File: src/rtl/nmc_ctrl_pkg.sv
// Shared definitions for the NMC layer controller: FSM state encoding and the
// default ReLU pipeline latency of the NMC datapath.
package nmc_ctrl_pkg;

    localparam int RELU_LAT_DEF = 2;

    typedef enum logic [2:0] {
        ST_IDLE  = 3'd0,
        ST_ACC   = 3'd1,
        ST_DRAIN = 3'd2,
        ST_WB    = 3'd3,
        ST_FIN   = 3'd4
    } state_t;

endpackage

File: src/rtl/nmc_tile_cnt.sv
// Issued/received partial-sum counters for one output group, limiting the
// CIM macro to at most two outstanding tile requests.
module nmc_tile_cnt #(
    parameter int TILE_W = 5
) (
    input  logic              clk,
    input  logic              rst_n,
    input  logic              clr,
    input  logic              en,
    input  logic [TILE_W-1:0] tiles,
    input  logic              rx_valid,
    output logic              issue,
    output logic              last_rx
);

    logic [TILE_W-1:0] issued;
    logic [TILE_W-1:0] received;
    logic              rx;

    // issued never trails received, so the modular difference is the outstanding count
    assign issue   = en && (issued < tiles) && ((issued - received) < TILE_W'(2));
    assign rx      = en && rx_valid && (received < tiles);
    assign last_rx = rx && ((received + TILE_W'(1)) == tiles);

    // NOTE: sequential state uses non-blocking assignments so every flop samples pre-edge values.
    always_ff @(posedge clk or negedge rst_n) begin
        if (!rst_n) begin
            issued   <= '0;
            received <= '0;
        end else if (clr) begin
            issued   <= '0;
            received <= '0;
        end else begin
            if (issue) issued   <= issued + TILE_W'(1);
            if (rx)    received <= received + TILE_W'(1);
        end
    end

endmodule

File: src/rtl/nmc_ctrl.sv
// Layer sequencer for one NMC group: gathers cfg_tiles partial sums per output
// group from the CIM macro, waits out the ReLU pipeline, then writes back.
module nmc_ctrl
    import nmc_ctrl_pkg::*;
#(
    parameter int DIM      = 64,
    parameter int TILE_W   = 5,
    parameter int OUT_W    = 8,
    parameter int RELU_LAT = RELU_LAT_DEF
) (
    input  logic              clk,
    input  logic              rst_n,
    input  logic              start,
    input  logic [TILE_W-1:0] cfg_tiles,
    input  logic [OUT_W-1:0]  cfg_outs,
    input  logic [OUT_W-1:0]  cfg_base,
    output logic              cim_req,
    input  logic              cim_valid,
    output logic              aggre_en,
    output logic              relu_out_en,
    output logic              wb_valid,
    input  logic              wb_ready,
    output logic [OUT_W-1:0]  wb_addr,
    output logic              busy,
    output logic              done
);

    localparam int DRAIN_W = (RELU_LAT > 1) ? $clog2(RELU_LAT) : 1;

    if (RELU_LAT < 1 || DIM < 1) begin : g_param_check
        $error("nmc_ctrl: RELU_LAT and DIM must be at least 1");
    end

    state_t             state;
    logic [TILE_W-1:0]  tiles_q;
    logic [OUT_W-1:0]   outs_left;
    logic [OUT_W-1:0]   wb_addr_q;
    logic [DRAIN_W-1:0] drain_cnt;
    logic               done_q;
    logic               cnt_clr;
    logic               last_rx;

    // Counters restart at every layer launch and every completed write-back.
    assign cnt_clr = (state == ST_IDLE) || (state == ST_WB && wb_ready);

    nmc_tile_cnt #(.TILE_W(TILE_W)) u_tile_cnt (
        .clk      (clk),
        .rst_n    (rst_n),
        .clr      (cnt_clr),
        .en       (state == ST_ACC),
        .tiles    (tiles_q),
        .rx_valid (cim_valid),
        .issue    (cim_req),
        .last_rx  (last_rx)
    );

    assign aggre_en    = (state == ST_ACC) && cim_valid;
    assign relu_out_en = last_rx;
    assign wb_valid    = (state == ST_WB);
    assign wb_addr     = wb_addr_q;
    assign busy        = (state != ST_IDLE);
    assign done        = done_q;

    always_ff @(posedge clk or negedge rst_n) begin
        if (!rst_n) begin
            state     <= ST_IDLE;
            tiles_q   <= '0;
            outs_left <= '0;
            wb_addr_q <= '0;
            drain_cnt <= '0;
            done_q    <= 1'b0;
        end else begin
            done_q <= (state == ST_FIN);
            case (state)
                ST_IDLE: begin
                    if (start) begin
                        tiles_q   <= (cfg_tiles == '0) ? TILE_W'(1) : cfg_tiles;
                        outs_left <= cfg_outs;
                        wb_addr_q <= cfg_base;
                        state     <= (cfg_outs != '0) ? ST_ACC : ST_FIN;
                    end
                end
                ST_ACC: begin
                    if (last_rx) begin
                        drain_cnt <= DRAIN_W'(RELU_LAT - 1);
                        state     <= ST_DRAIN;
                    end
                end
                ST_DRAIN: begin
                    if (drain_cnt == '0) state     <= ST_WB;
                    else                 drain_cnt <= drain_cnt - DRAIN_W'(1);
                end
                ST_WB: begin
                    if (wb_ready) begin
                        if (outs_left == OUT_W'(1)) begin
                            state <= ST_FIN;
                        end else begin
                            outs_left <= outs_left - OUT_W'(1);
                            wb_addr_q <= wb_addr_q + OUT_W'(1);
                            state     <= ST_ACC;
                        end
                    end
                end
                ST_FIN:  state <= ST_IDLE;
                default: state <= ST_IDLE;
            endcase
        end
    end

endmodule

File: config.mk
export PLATFORM = ihp-sg13g2
export DESIGN_NAME = nmc_ctrl
export DESIGN_NICKNAME = d
export VERILOG_FILES = /design/src/rtl/nmc_ctrl_pkg.sv /design/src/rtl/nmc_tile_cnt.sv /design/src/rtl/nmc_ctrl.sv
export SDC_FILE = /design/constraint.sdc
export NUM_CORES = 1
export LEC_CHECK = 0
export BUFFER_PORTS_ARGS = -buffer_cell sg13g2_buf_2
export CAP_MARGIN = 20
export CORE_ASPECT_RATIO = 0.75
export CORE_MARGIN = 20
export CORE_UTILIZATION = 25
export CTS_BUF_LIST = sg13g2_buf_4 sg13g2_buf_8
export DETAILED_ROUTE_END_ITERATION = 10
export HOLD_SLACK_MARGIN = 0.03
export PLACE_DENSITY_LB_ADDON = 0.05
export SETUP_SLACK_MARGIN = 0.05
export SYNTH_ARGS = -nofsm -noshare
export SYNTH_HDL_FRONTEND = slang
export SYNTH_SLANG_ARGS = --single-unit
File: constraint.sdc
create_clock -name clk -period 1.4 [get_ports clk]
set_input_delay 0.28 -clock clk [delete_from_list [all_inputs] [get_ports clk]]
set_output_delay 0.28 -clock clk [all_outputs]
set_load 0.005 [all_outputs]
==> flow_summary_export.csv <==
group,metric,value,unit
outcome,outcome,"finished with violations",
outcome,violations,"negative setup slack",
sta,fin_crit_sh,103,%
worst_setup_path,crit_slowest_cell,"dfrbpq_2",
synthesis,ys_warn_count,1,
worst_setup_path,crit_type,"flip-flop to primary output",
worst_setup_path,cp-start-kind,"flip-flop",
worst_setup_path,cp-end-kind,"primary output",
clock_tree,insertion_delay,0.17,ns
floorplan,io_pins,40,
sta,final-hold-violation-count,0,
synthesis,synth.most_common_cell,"o21ai_1",
synthesis,synth_common_cells,"o21ai_1 (48), dfrbpq_1 (36), inv_1 (27)",
sta,drv_fanout,0,
placement,place_ws,0.0103,ns
routing,vias_per_cell,5.84,
routing,totalWireLength,10200,um
pwr,power_density,914,nW/um2
pwr,p_int,3.43,mW
pwr,clkPwrFrac,15.9,%
routing,first_pass_iters,4,
routing,ant_nets,0,
clock_tree,cts_tree,"done",
worst_setup_path,critPathArrivalTime,1.16,ns
synthesis,synth_area_leaders,"dfrbpq_1 (42%), o21ai_1 (10%), a21oi_1 (4.7%)",
clock_tree,root_buffer,"buf_8",
grt,grt_pass1_vias,2531,
placement,io_buffers,39,
layout,antenna_cells,0,
grt,grt.busiest_layer,"Metal2",
floorplan,die_x,190,um
floorplan,tap_cells,0,
synthesis,dominantRegCellSynth,"dfrbpq_1",
sta,fin_worst_skew,0.00295,ns
floorplan,die_area,29000,um2
floorplan,core_area,16400,um2
layout,nets,431,
synthesis,synth_cell_types,32,
flow_run,drv_cap,0,
synthesis,yosysSeqAreaShare,41.7,%
synthesis,synth_cells,298,
pwr,peakVddDrop,0.00778,V
clock_tree,htreeDepth,3,
grt,gr-usage-metal3,8.99,%
clock_tree,clock_sinks,36,
synthesis,syn_area_per_cell,14.2,um2
placement,hpwl,7950,um
grt,grtUsagemetal2,10.5,%
grt,grt.metal4_usage,0,%
grt,grt_pass1_wl,15800,um
layout,area_delta_synth_final,28.0,%
min_path,min_path_type,"primary input to flip-flop",
placement,placedInstanceArea,4860,um2
worst_setup_path,path_max_fanout,3,
placement,gp_congestion,0.495,
synthesis,synth_nets,324,
clock_tree,numCtsBuffers,9,
floorplan,start_util,25.8,%
synthesis,ys_ff_latch,36,
routing,vias,2377,
layout,drive_above_1_share,22.9,%
routing,drcViolationCount,0,
synthesis,yosys.area.top_type,"dfrbpq_1",
sta,slew_headroom,89.6,%
pwr,seqPwrFrac,44.3,%
worst_setup_path,critical_path.max_stage_delay,0.20,ns
worst_setup_path,path_cells,"nor2b_2, buf_1, and3_1, a221oi_1, nor3_1, o21ai_1, inv_1, buf_2",
sta,tightest_slew,0.262,ns
routing,wl_per_cell,25.0,um
layout,final_util,33.0,%
floorplan,rows,29,
synthesis,yosysTopAreaCellShare,41.7,%
routing,drtIter0Drc,120,
sta,whs,0.296,ns
sta,rsz0062_at_grt,"true",
synthesis,synth_area,4230,um2
grt,grt_overflow,0,
pwr,cellLeakagePower,705,nW
clock_tree,ctsHoldBuffers,0,
pwr,switching_share,30.7,%
floorplan,fp.dieH,153,um
clock_tree,path_clk_slew,0.03,ns
pwr,power.switching,1.52,mW
grt,grt_start_max_net_pins,9,
sta,worst_slack,-0.0400,ns
grt,antenna_found_initial,0,
sta,finalSetupViolCount,2,
clock_tree,cts.path.max_buffers,2,
sta,layout_min_cycle_time,1.44,ns
sta,finalMaxSlewViolations,0,
grt,grt_usage,4.84,%
pwr,pwr-share-comb,39.8,%
worst_setup_path,cp.required,1.12,ns
layout,stdcell_area,5420,um2
sta,clock.fmax,0.694,GHz
[final timing paths]
kind	from	end	slack, ns	cells after the start
worst max-delay path	tiles_q[0]	relu_out_en	-0.04	8
worst min-delay path	cfg_tiles[0]	tiles_q[0]	0.30	3
worst max register to register	tiles_q[0]	state[1]	0.08	11
worst min register to register	wb_addr[5]	wb_addr[5]	0.30	2
max in group asynchronous	rst_n	done	0.68	3
min in group asynchronous	rst_n	wb_addr[5]	0.35	1
[power by group through the flow]
stage	clock, mW	sequential, mW	combinational (mW)
floorplan	0	2.16	1.06
global placement	0	2.20	1.69
detailed placement	0	2.19	1.68
CTS	0.824	2.19	1.76
global route	0.860	2.24	2.21
finish	0.789	2.19	1.97
[sequential cells by signal, summed over array words and instances (netlist names)]
name / cells
u_tile_cnt.issued: 5
drain_cnt: 1
wb_addr: 8
outs_left: 8
done: 1
tiles_q: 5
u_tile_cnt.received: 5
state: 3
[per-stage QoR]
| stage | power (mW) | TNS, ns | std cells |
|---|---|---|---|
| floorplan | 3.22 | 0 | 298 |
| global placement | 3.89 | 0 | 375 |
| detailed placement | 3.86 | 0 | 375 |
| CTS | 4.77 | -0.0503 | 399 |
| global route | 5.31 | -0.428 | 407 |
| finish | 4.95 | -0.0570 | 407 |
[final cells by class]
class | instances | area [um2]
clock buffer | 9 | 212
clock inverter | 4 | 21.8
fill | 1140 | 11000
inverter | 28 | 156
multi-input combinational | 226 | 2270
sequential | 36 | 1780
timing repair buffer | 104 | 985
[per-layer routing]
layer,vias to the layer above,wire length [um]
Metal2,1054,4930
Metal1,1295,-
Metal4,0,105
Metal3,28,5130
Metal5,-,0
[placed cells by master (no fill, tap or decap), types with 4 or more instances in the layout]
cell type,netlist,layout
mux2_1,7,7
a22oi_1,9,9
buf_8,2,17
and2_1,9,8
nand2b_1,15,14
a221oi_1,6,6
nand3b_1,4,4
or2_1,4,4
nor4_1,5,4
inv_1,27,30
dfrbpq_2,0,7
nor3_1,12,11
buf_2,3,51
nand2_1,24,23
nor2b_2,1,6
dfrbpq_1,36,29
a21o_1,9,9
nand3_1,16,16
o21ai_1,48,48
a21oi_1,22,21
nor2_1,14,13
buf_1,2,44
[logic make-up after synthesis]
| family | share of synthesized area (%) |
|---|---|
| compound gates | 22.4 |
| xor+xnor | 2.06 |
| buf+inv | 6.09 |
| flops | 41.7 |
| mux | 3.00 |
| simple gates | 24.7 |
[what timing repair did]
action	4_1_cts	5_1_grt
gates resized for setup	11	26
endpoints found under the setup margin	8	19
pin swaps	7	13
setup buffers	11	10
hold endpoints to repair	0	0
[critical path: cells and delay by family (launching register included)]
kind	cells	cell delay, ns
DFF	1	0.20
and+or+nand+nor	3	0.36
buffers and inverters	3	0.25
AOI/OAI and AO/OA	2	0.18
(Power assumes the default switching activity.)
